File: src/rtl/proc_isa_pkg.sv
// Shared ISA definitions for the 16-bit GPR processor.
// Holds the opcode constants, the instruction field positions, the opcode
// legality check and the fetch-stage state encoding.
package proc_isa_pkg;

  // Opcode values, held in bits [31:27] of the instruction word
  localparam logic [4:0] MOVSGPR = 5'd0;
  localparam logic [4:0] MOV     = 5'd1;
  localparam logic [4:0] ADD     = 5'd2;
  localparam logic [4:0] SUB     = 5'd3;
  localparam logic [4:0] MUL     = 5'd4;
  localparam logic [4:0] HALT    = 5'd31;

  // Instruction field bit positions
  localparam int unsigned OPER_MSB  = 31;
  localparam int unsigned OPER_LSB  = 27;
  localparam int unsigned RDST_MSB  = 26;
  localparam int unsigned RDST_LSB  = 22;
  localparam int unsigned RSRC1_MSB = 21;
  localparam int unsigned RSRC1_LSB = 17;
  localparam int unsigned MODE_BIT  = 16;
  localparam int unsigned RSRC2_MSB = 15;
  localparam int unsigned RSRC2_LSB = 11;
  localparam int unsigned IMM_MSB   = 15;
  localparam int unsigned IMM_LSB   = 0;

  // Opcodes 0..4 are executable; HALT is handled separately by the fetch FSM
  function automatic logic is_legal_op(input logic [4:0] op);
    return (op <= MUL);
  endfunction

  typedef enum logic [2:0] {
    S_IDLE,
    S_FETCH,
    S_CHECK,
    S_ISSUE,
    S_DONE
  } fetch_state_t;

endpackage

File: src/rtl/imem_sync.sv
// Program memory: IMEM_DEPTH x 32-bit single-port RAM, synchronous write,
// synchronous read (one-cycle latency), no reset of the contents.
// Ports: i_clk clock; i_we write enable; i_addr shared read/write address;
//        i_wdata write data; o_rdata registered read data.
module imem_sync #(
  parameter int IMEM_DEPTH = 16,
  parameter int ADDR_W     = $clog2(IMEM_DEPTH)
) (
  input  logic              i_clk,
  input  logic              i_we,
  input  logic [ADDR_W-1:0] i_addr,
  input  logic [31:0]       i_wdata,
  output logic [31:0]       o_rdata
);

  logic [31:0] r_mem [IMEM_DEPTH];

  always_ff @(posedge i_clk) begin
    if (i_we) begin
      r_mem[i_addr] <= i_wdata;
    end
    o_rdata <= r_mem[i_addr];
  end

endmodule

File: src/rtl/instr_fetch_unit.sv
// Instruction fetch and issue stage. Walks the loadable program memory with a
// program counter, skips illegal opcodes, stops on HALT or at the last word,
// and offers each legal word to the execute stage over valid/ready.
// Ports: clk, rst_n (async active-low); load_en/load_addr/load_data program
//        load (IDLE/DONE only); start (IDLE/DONE only); abort (sync, to IDLE);
//        ir_out/ir_valid/ir_ready issue handshake; pc current address;
//        busy (FETCH/ISSUE); done (DONE); illegal_cnt skipped-word count.
module instr_fetch_unit
  import proc_isa_pkg::*;
#(
  parameter int IMEM_DEPTH = 16,
  parameter int ADDR_W     = $clog2(IMEM_DEPTH)
) (
  input  logic              clk,
  input  logic              rst_n,
  input  logic              load_en,
  input  logic [ADDR_W-1:0] load_addr,
  input  logic [31:0]       load_data,
  input  logic              start,
  input  logic              abort,
  output logic [31:0]       ir_out,
  output logic              ir_valid,
  input  logic              ir_ready,
  output logic [ADDR_W-1:0] pc,
  output logic              busy,
  output logic              done,
  output logic [7:0]        illegal_cnt
);

  localparam logic [ADDR_W-1:0] LAST_PC = ADDR_W'(IMEM_DEPTH - 1);

  fetch_state_t      r_state;
  logic [ADDR_W-1:0] r_pc;
  logic [31:0]       r_ir;
  logic              r_valid;
  logic              r_busy;
  logic              r_done;
  logic [7:0]        r_ill_cnt;

  logic              w_load_ok;
  logic              w_we;
  logic [ADDR_W-1:0] w_addr;
  logic [31:0]       w_rdata;
  logic [4:0]        w_op;

  // Loads are only accepted while the program is not running; abort wins.
  assign w_load_ok = (r_state == S_IDLE) || (r_state == S_DONE);
  assign w_we      = load_en && w_load_ok && !abort;
  // The single port is steered to pc only while fetching, so a load issued
  // together with start lands before the first fetch reads address 0.
  assign w_addr    = (r_state == S_FETCH) ? r_pc : load_addr;
  assign w_op      = w_rdata[OPER_MSB:OPER_LSB];

  imem_sync #(
    .IMEM_DEPTH (IMEM_DEPTH),
    .ADDR_W     (ADDR_W)
  ) u_imem (
    .i_clk   (clk),
    .i_we    (w_we),
    .i_addr  (w_addr),
    .i_wdata (load_data),
    .o_rdata (w_rdata)
  );

  // busy/done are registered alongside every state change so they always
  // reflect the state being entered.
  always_ff @(posedge clk or negedge rst_n) begin
    if (!rst_n) begin
      r_state   <= S_IDLE;
      r_pc      <= '0;
      r_ir      <= '0;
      r_valid   <= 1'b0;
      r_busy    <= 1'b0;
      r_done    <= 1'b0;
      r_ill_cnt <= '0;
    end else if (abort) begin
      r_state <= S_IDLE;
      r_valid <= 1'b0;
      r_busy  <= 1'b0;
      r_done  <= 1'b0;
    end else begin
      case (r_state)
        S_IDLE, S_DONE: begin
          if (start) begin
            r_state   <= S_FETCH;
            r_pc      <= '0;
            r_ill_cnt <= '0;
            r_busy    <= 1'b1;
            r_done    <= 1'b0;
          end
        end
        S_FETCH: begin
          r_state <= S_CHECK;
          r_busy  <= 1'b0;
        end
        S_CHECK: begin
          if (w_op == HALT) begin
            r_state <= S_DONE;
            r_done  <= 1'b1;
          end else if (!is_legal_op(w_op)) begin
            if (r_ill_cnt != '1) begin
              r_ill_cnt <= r_ill_cnt + 8'd1;
            end
            if (r_pc != LAST_PC) begin
              r_pc    <= r_pc + ADDR_W'(1);
              r_state <= S_FETCH;
              r_busy  <= 1'b1;
            end else begin
              r_state <= S_DONE;
              r_done  <= 1'b1;
            end
          end else begin
            r_ir    <= w_rdata;
            r_valid <= 1'b1;
            r_state <= S_ISSUE;
            r_busy  <= 1'b1;
          end
        end
        S_ISSUE: begin
          if (ir_ready) begin
            r_valid <= 1'b0;
            if (r_pc != LAST_PC) begin
              r_pc    <= r_pc + ADDR_W'(1);
              r_state <= S_FETCH;
            end else begin
              r_state <= S_DONE;
              r_busy  <= 1'b0;
              r_done  <= 1'b1;
            end
          end
        end
        default: begin
          r_state <= S_IDLE;
          r_valid <= 1'b0;
          r_busy  <= 1'b0;
          r_done  <= 1'b0;
        end
      endcase
    end
  end

  assign ir_out      = r_ir;
  assign ir_valid    = r_valid;
  assign pc          = r_pc;
  assign busy        = r_busy;
  assign done        = r_done;
  assign illegal_cnt = r_ill_cnt;

endmodule
File: config.mk
export PLATFORM = ihp-sg13g2
export DESIGN_NAME = instr_fetch_unit
export DESIGN_NICKNAME = d
export VERILOG_FILES = /design/src/rtl/proc_isa_pkg.sv /design/src/rtl/imem_sync.sv /design/src/rtl/instr_fetch_unit.sv
export SDC_FILE = /design/constraint.sdc
export NUM_CORES = 1
export LEC_CHECK = 0
export BUFFER_PORTS_ARGS = -buffer_cell sg13g2_buf_1
export CAP_MARGIN = 20
export CORE_MARGIN = 20
export CORE_UTILIZATION = 35
export CTS_BUF_LIST = sg13g2_buf_8 sg13g2_buf_16
export DETAILED_ROUTE_END_ITERATION = 8
export SLEW_MARGIN = 20
export SYNTH_ARGS = -nofsm -noshare
export SYNTH_HDL_FRONTEND = slang
export SYNTH_SLANG_ARGS = --single-unit
File: constraint.sdc
create_clock -name clk -period 2.1 [get_ports clk]
set_clock_uncertainty 0.05 [all_clocks]
set_input_delay 0.21 -clock clk [delete_from_list [all_inputs] [get_ports clk]]
set_output_delay 0.21 -clock clk [all_outputs]
set_load 0.01 [all_outputs]
==> impl_results.md, run 1 <==
* CTS tree: done
* Max_cap viols at 0
* CP Data Required Time at approximately 2300 ps
* Longest Clk Path Bufs at 3
* Vias at between 20000 and 25000
* Final Cycle Share at between 90% and 100%
* Fin. Hold Viols at 0
* Post-DR vias/cell at 6.34
* IO Count at 89
* HP Class: in2reg
* Final antenna diode count at 0
* Initial drt markers at about 1500
* Comb power frac at approximately 20%
* DRT Metal2 WL at approximately 64000 um
* Max Clock Freq at about 0.5 GHz
* Synth warnings at 1
* CTS Buf Count at 92
* CP arrival at 2150 ps
* Initial antenna violation count at 1
* Relative slew slack at between 70% and 80%
* Net Sw Power at 8760 uW
* GP Congestion at approximately 0.48
* Sw Share at between 20 and 25%
* Most common cell after layout, fill and taps aside: mux2_1
* Post-Place Cells at between 3000 and 4000
* Reg power frac at 54.6%
* Avg WL per Cell at approximately 34 um
* Startpoint class of the critical path: register
* Syn Inst Count at 2935
* Synth Flop Type: dfrbpq_1
* DIE AREA at 208000 um^2
* Critical Path End Type: register
* Post-synthesis register bit count at a little under 600
* Critical path peak fanout at 8
* Violated checks: fanout limit
* Max-fanout violation count at 1
* Vert. Die Dim at 456 um
* CTS H-Tree Depth at 4
* Post-detail-place hpwl at between 90000 and 100000 um
* Fill cell count at just over 10000
* Final Slew Violations at 0
* Total power at 40000 uW
* Area of the core at between 150000 and 200000 um^2
* CTS sink count at between 500 and 600
* RSZ-0062 raised after global routing: false
* Layout area overhead at 14.1%
* First-pass DRT Iterations at 5
* Seq/Total Area, Yosys at a little under half
* Clock power frac at 25.7%
* Metal3 wire length at ~63000 um
* Largest cells by area after synthesis: dfrbpq_1 48%, mux2_1 25%, and4_1 4.0%, buf_8 2.7%, nor2_1 2.3%
* Finished Layout Cells at 3815
* Peak supply drop at around 13 mV
* Wire length of the first global-routing pass at just under 200000 um
* Synthesized area at slightly above 60000 um^2
* Clk root buf: buf_16
* Clock-pin slew on the worst setup and hold paths at approximately 20 ps
* GRT Util Overall at 7.99%
* Post-synth top area share at approximately 48%
* GRT Residual Overflow at 0
* Detailed-route DRC error count at 0
* Nets@finish at around 3900
* Syn Area/Cell at roughly 21 um^2
* Vias in the first global route at 24733
* R2r setup slk at 120 ps
* LEAKAGE at between 6 and 7 uW
* Antenna Nets Post-Route at 0
* P_int at about 31000 uW
* CP Class: reg2reg
* Min Clock Period, post-route at ~2000 ps
* Top cell type by total area after synthesis: dfrbpq_1
* Commonest non-fill, non-tap cells in the layout: 829 x mux2_1, 594 x dfrbpq_1, 544 x tiehi
* Largest net degree at the start of global routing at 17
* Die Width at 456 um
* Detailed Route WL at between 100000 and 150000 um
* Clock latency on the worst-skew pair at approximately 350 ps
* Share of layout cells above drive strength 1 at between 7 and 8%
* Final setup viols at 0
* WL Metal4 at about 4000 um
* P per Cell Area at 577 nW/um^2
* Number of port buffers at between 80 and 90
* Synth unique cells at 36
* Initial core utilization at 35.4%
* Slew @ Worst Pin at 706 ps
* Post-cts sizing count at 0
* Well Taps at 0
* Sum Neg Setup Slack at 0 ps
* Row cnt at ~110
* Outcome: finished with violations
-- critical path, stage by stage (launching register included) --
cell and delay, ps:
dfrbpq_1 310, nand3b_1 650, buf_4 290, buf_2 120, nor2_1 70, nor4_1 60
mux2_1 160, and4_1 140
-- synth_stat cells, types with 17 or more instances --
cell / n
buf_8: 69
a21oi_1: 17
buf_4: 46
nand3_1: 135
nand2b_1: 75
nor4_1: 62
and4_1: 167
nor3_1: 140
buf_1: 90
nand2_1: 81
mux2_1: 829
buf_16: 23
nor2_1: 195
o21ai_1: 83
buf_2: 130
a22oi_1: 105
dfrbpq_1: 594
-- final cells by class --
| type | count | area (um^2) | area share, % |
|---|---|---|---|
| Multi-Input combinational cell | 1968 | 26300 | 38.0 |
| Clock buffer | 98 | 4450 | 6.42 |
| Timing Repair Buffer | 597 | 5320 | 7.69 |
| Tie cell | 544 | 3950 | 5.70 |
| Inverter | 14 | 78.0 | 0.113 |
| Sequential cell | 594 | 29100 | 42.0 |
-- flip-flops by register name, indices dropped and copies added (netlist names) --
name / cells
u_imem.o_rdata: 32
r_state: 3
u_imem.r_mem: 512
illegal_cnt: 8
ir_valid: 1
ir_out: 32
pc: 4
done: 1
busy: 1
-- kinds of logic after synthesis --
kind of cell	synth area share (%)
AO/OA/AOI/OAI	3.64
other	0.0120
flip-flops	48.0
multiplexers	24.9
buffers and inverters	8.65
AND/OR/NAND/NOR	14.9
-- final timing paths --
path | startpoint | end | depth (start not counted)
worst max-delay path | pc[0] | u_imem.o_rdata[27] | 7
worst min-delay path | load_data[7] | u_imem.r_mem[0][7] | 2
worst max register to register | pc[0] | u_imem.o_rdata[27] | 7
worst min register to register | ir_out[30] | ir_out[30] | 1
max in group asynchronous | rst_n | ir_out[4] | 3
min in group asynchronous | rst_n | ir_out[11] | 1
-- metrics by stage --
stage | hold WS (ps) | util [%] | worst slack, ps | cell area, um^2
2_1_floorplan | 232 | - | 805 | 64600
3_3_place_gp | 213 | 37.6 | 62.0 | 64500
3_5_place_dp | 219 | 37.6 | 47.0 | 64500
4_1_cts | 6.59 | 40.3 | 40.4 | 69000
5_1_grt | 1.18 | 40.4 | 45.5 | 69200
6_report | 60.3 | 40.4 | 120 | 69200
-- power by group through the flow --
stage / Clock [uW] / Combinational [uW] / Sequential, uW
after floorplan: 0 / 6190 / 21300
after global placement: 0 / 7670 / 21900
after detailed placement: 0 / 7790 / 21900
after CTS: 10300 / 7850 / 21800
after global routing: 10800 / 8560 / 22100
final: 10300 / 7880 / 21800
-- metal layers --
layer	up-vias	global-route usage, %	share of wire (%)
Metal2	11326	18.0	49
Metal1	12302	-	-
Metal3	568	14.0	48
Metal4	10	0.285	3.1
Metal5	-	0	0.049
-- what timing repair did --
item / in CTS / in global routing
endpoints found under the hold margin: 8 / 18
hold buffers: 6 / 7
setup buffers: 0 / 6
setup endpoints to repair: 0 / 16
Power figures use the tool's default switching activity.
==> inputs of run 2 (changes only) <==
--- a/config.mk
+++ b/config.mk
@@ -8,9 +8,10 @@
 export BUFFER_PORTS_ARGS = -buffer_cell sg13g2_buf_1
 export CAP_MARGIN = 20
 export CORE_MARGIN = 20
-export CORE_UTILIZATION = 35
+export CORE_UTILIZATION = 50
 export CTS_BUF_LIST = sg13g2_buf_8 sg13g2_buf_16
 export DETAILED_ROUTE_END_ITERATION = 8
+export PLACE_DENSITY = 0.68
 export SLEW_MARGIN = 20
 export SYNTH_ARGS = -nofsm -noshare
 export SYNTH_HDL_FRONTEND = slang
==> constraint.sdc (replaced) <==
create_clock -name clk -period 2.31 [get_ports clk]
set_clock_uncertainty 0.05 [all_clocks]
set_input_delay 0.231 -clock clk [delete_from_list [all_inputs] [get_ports clk]]
set_output_delay 0.231 -clock clk [all_outputs]
set_load 0.01 [all_outputs]
==> run 2 against run 1 <==
Against the previous run: the run still ends with fanout limit unresolved; global-route usage increased by 3.3 points; sequential power decreased by 9%; total power decreased by 9.3%; clock power decreased by 9.5%; sequential cell count unchanged; design area decreased by 1.5%; critical path type unchanged; critical endpoint is now u_imem.o_rdata[25]; highest routed layer unchanged.
==> impl_results.md, run 2 (same netlist as run 1, synthesis figures left out) <==
* Outcome: finished with violations
* Violated checks: fanout limit
* Clk root buf: buf_16
* Vert. Die Dim at 388 um (-15%)
* Fin util at 57.0% (+17 points)
* P per Cell Area at 531 nW/um^2 (-8.0%)
* Share of layout cells above drive strength 1 at 4.95% (-2.4 points)
* Number of port buffers at 88 (unchanged)
* Clock latency on the worst-skew pair at 350 ps (about the same)
* Final Cycle Share at 93.2% (-1.1 points)
* Biggest register: u_imem.r_mem
* Startpoint class of the critical path: register
* Layout area overhead at 12.4%
* Slew @ Worst Pin at 982 ps (+276 ps)
* Detailed-route DRC error count at 0 (unchanged)
* Max-fanout violation count at 1 (unchanged)
* HP Class: in2reg
* Max_cap viols at 0 (unchanged)
* Critical Path End Type: register
* Fin. Hold Viols at 0 (unchanged)
* CTS tree: done
* Antenna Nets Post-Route at 0 (unchanged)
* Clock-pin slew on the worst setup and hold paths at 30 ps (about the same)
* Final setup viols at 0 (unchanged)
* WL Metal4 at 5950 um (+48%)
* Largest net degree at the start of global routing at 17 (unchanged)
* Final antenna diode count at 0 (unchanged)
* RSZ-0062 raised after global routing: false
* IO Count at 89 (unchanged)
* CTS sink count at 594 (unchanged)
* Most common cell after layout, fill and taps aside: mux2_1
* Vias at 24956 (+3.1%)
* Row cnt at 91 (-17%)
* Fill cell count at 6088 (-40%)
* Post-DR vias/cell at 6.61 (+4.2%)
* Metal3 wire length at 61700 um (-2.4%)
* Largest register FFs at 512 (unchanged)
* DIE AREA at 151000 um^2 (-28%)
* Post-detail-place hpwl at 98800 um (-0.13%)
* CTS H-Tree Depth at 4 (unchanged)
* LEAKAGE at 3.67 uW (-46%)
* CTS Buf Count at 92 (unchanged)
* GRT Util Overall at 11.3% (+3.3 points)
* Commonest non-fill, non-tap cells in the layout: 829 x mux2_1, 594 x dfrbpq_1, 544 x tiehi
* Min Clock Period, post-route at 2150 ps (+172 ps)
* CP arrival at 2320 ps (+170 ps)
* Initial antenna violation count at 0 (-1)
* CP Data Required Time at 2480 ps (+210 ps)
* Wire length of the first global-routing pass at 197000 um (+2.3%)
* GRT Residual Overflow at 0 (unchanged)
* DRT Metal2 WL at 64500 um (+0.88%)
* Detailed Route WL at 132000 um (+0.99%)
* Longest Clk Path Bufs at 3 (unchanged)
* Initial drt markers at 1457 (-2.0%)
* Peak supply drop at 19.6 mV (+48%)
* First-pass DRT Iterations at 5 (unchanged)
* Die Width at 388 um (-15%)
* Sum Neg Setup Slack at 0 ps (unchanged)
* Avg WL per Cell at 35.1 um (+2.1%)
* Initial core utilization at 50.7% (+15 points)
* Post-cts sizing count at 0 (unchanged)
* Vias in the first global route at 25434 (+2.8%)
* Tightest hold margin at 62.7 ps (+2.45 ps)
* Area of the core at 120000 um^2 (-30%)
* Max Clock Freq at 0.465 GHz (-8.0%)
* CP Class: reg2reg
* GP Congestion at 0.496 (+3.9%)
* Final Slew Violations at 0 (unchanged)
* Relative slew slack at 60.8% (-11 points)
* Critical path peak fanout at 8 (unchanged)
* Nets@finish at 3812 (-1.1%)
* Well Taps at 0 (unchanged)
[run 2: cell count changes in the layout (fill, tap and decap cells not counted)]
cell | previous run | this run
buf_2 | 85 | 43
buf_1 | 430 | 495
dlygate4sd3_1 | 13 | 2
buf_8 | 24 | 7
buf_4 | 45 | 9
[run 2: repair_timing]
item                                   4_1_cts  5_1_grt
hold buffers                                 1        1
setup buffers                                0        0
setup endpoints to repair                    0        0
endpoints found under the hold margin        1        2
[run 2: final cells by class]
class | count | area (um^2) | area share, %
Clock buffer | 98 | 4450 | 6.52
Inverter | 14 | 78.0 | 0.114
Multi-Input combinational cell | 1968 | 26300 | 38.6
Sequential cell | 594 | 29100 | 42.7
Tie cell | 544 | 3950 | 5.79
Timing Repair Buffer | 556 | 4310 | 6.32
[run 2: worst max-delay path: stages, from the launching register on]
cell and delay, ps:
dfrbpq_1 330, buf_8 160, buf_2 130, buf_2 160, buf_1 230, mux2_1 160, nor2_1 50, nor4_1 410
mux2_1 190, and4_1 160
[run 2: report_power, final]
group,switching (uW),total (uW),internal (uW)
clock,3160,9320,6160
sequential,1520,19900,18400
combinational,3340,7050,3710
total,8010,36200,28200
[run 2: worst paths after layout]
kind	slack [ps]	end	startpoint	depth (start not counted)
setup / recovery	160	u_imem.o_rdata[25]	pc[1]	9
hold / removal	60	u_imem.r_mem[3][5]	load_data[5]	2
setup reg to reg	160	u_imem.o_rdata[25]	pc[1]	9
hold reg to reg	220	ir_out[30]	ir_out[30]	1
max in group asynchronous	1280	ir_out[22]	rst_n	2
min in group asynchronous	360	ir_out[10]	rst_n	1
[run 2: per-layer routing]
| metal | share of wire, % | up-vias | global-route usage [%] |
|---|---|---|---|
| Metal5 | 0.31 | - | 0.0929 |
| Metal4 | 4.5 | 19 | 0.521 |
| Metal3 | 47 | 908 | 19.0 |
| Metal2 | 49 | 11818 | 26.3 |
| Metal1 | - | 12211 | - |
[run 2: through the flow]
step                total power (uW)  cell area (um^2)  instances  setup slack [ps]
floorplan                      25000             64600       3478              1020
global placement               26600             63700       3674               162
detailed placement             26900             63700       3674               138
CTS                            36200             68200       3773               188
global route                   37500             68200       3774              34.1
finish                         36200             68200       3774               158
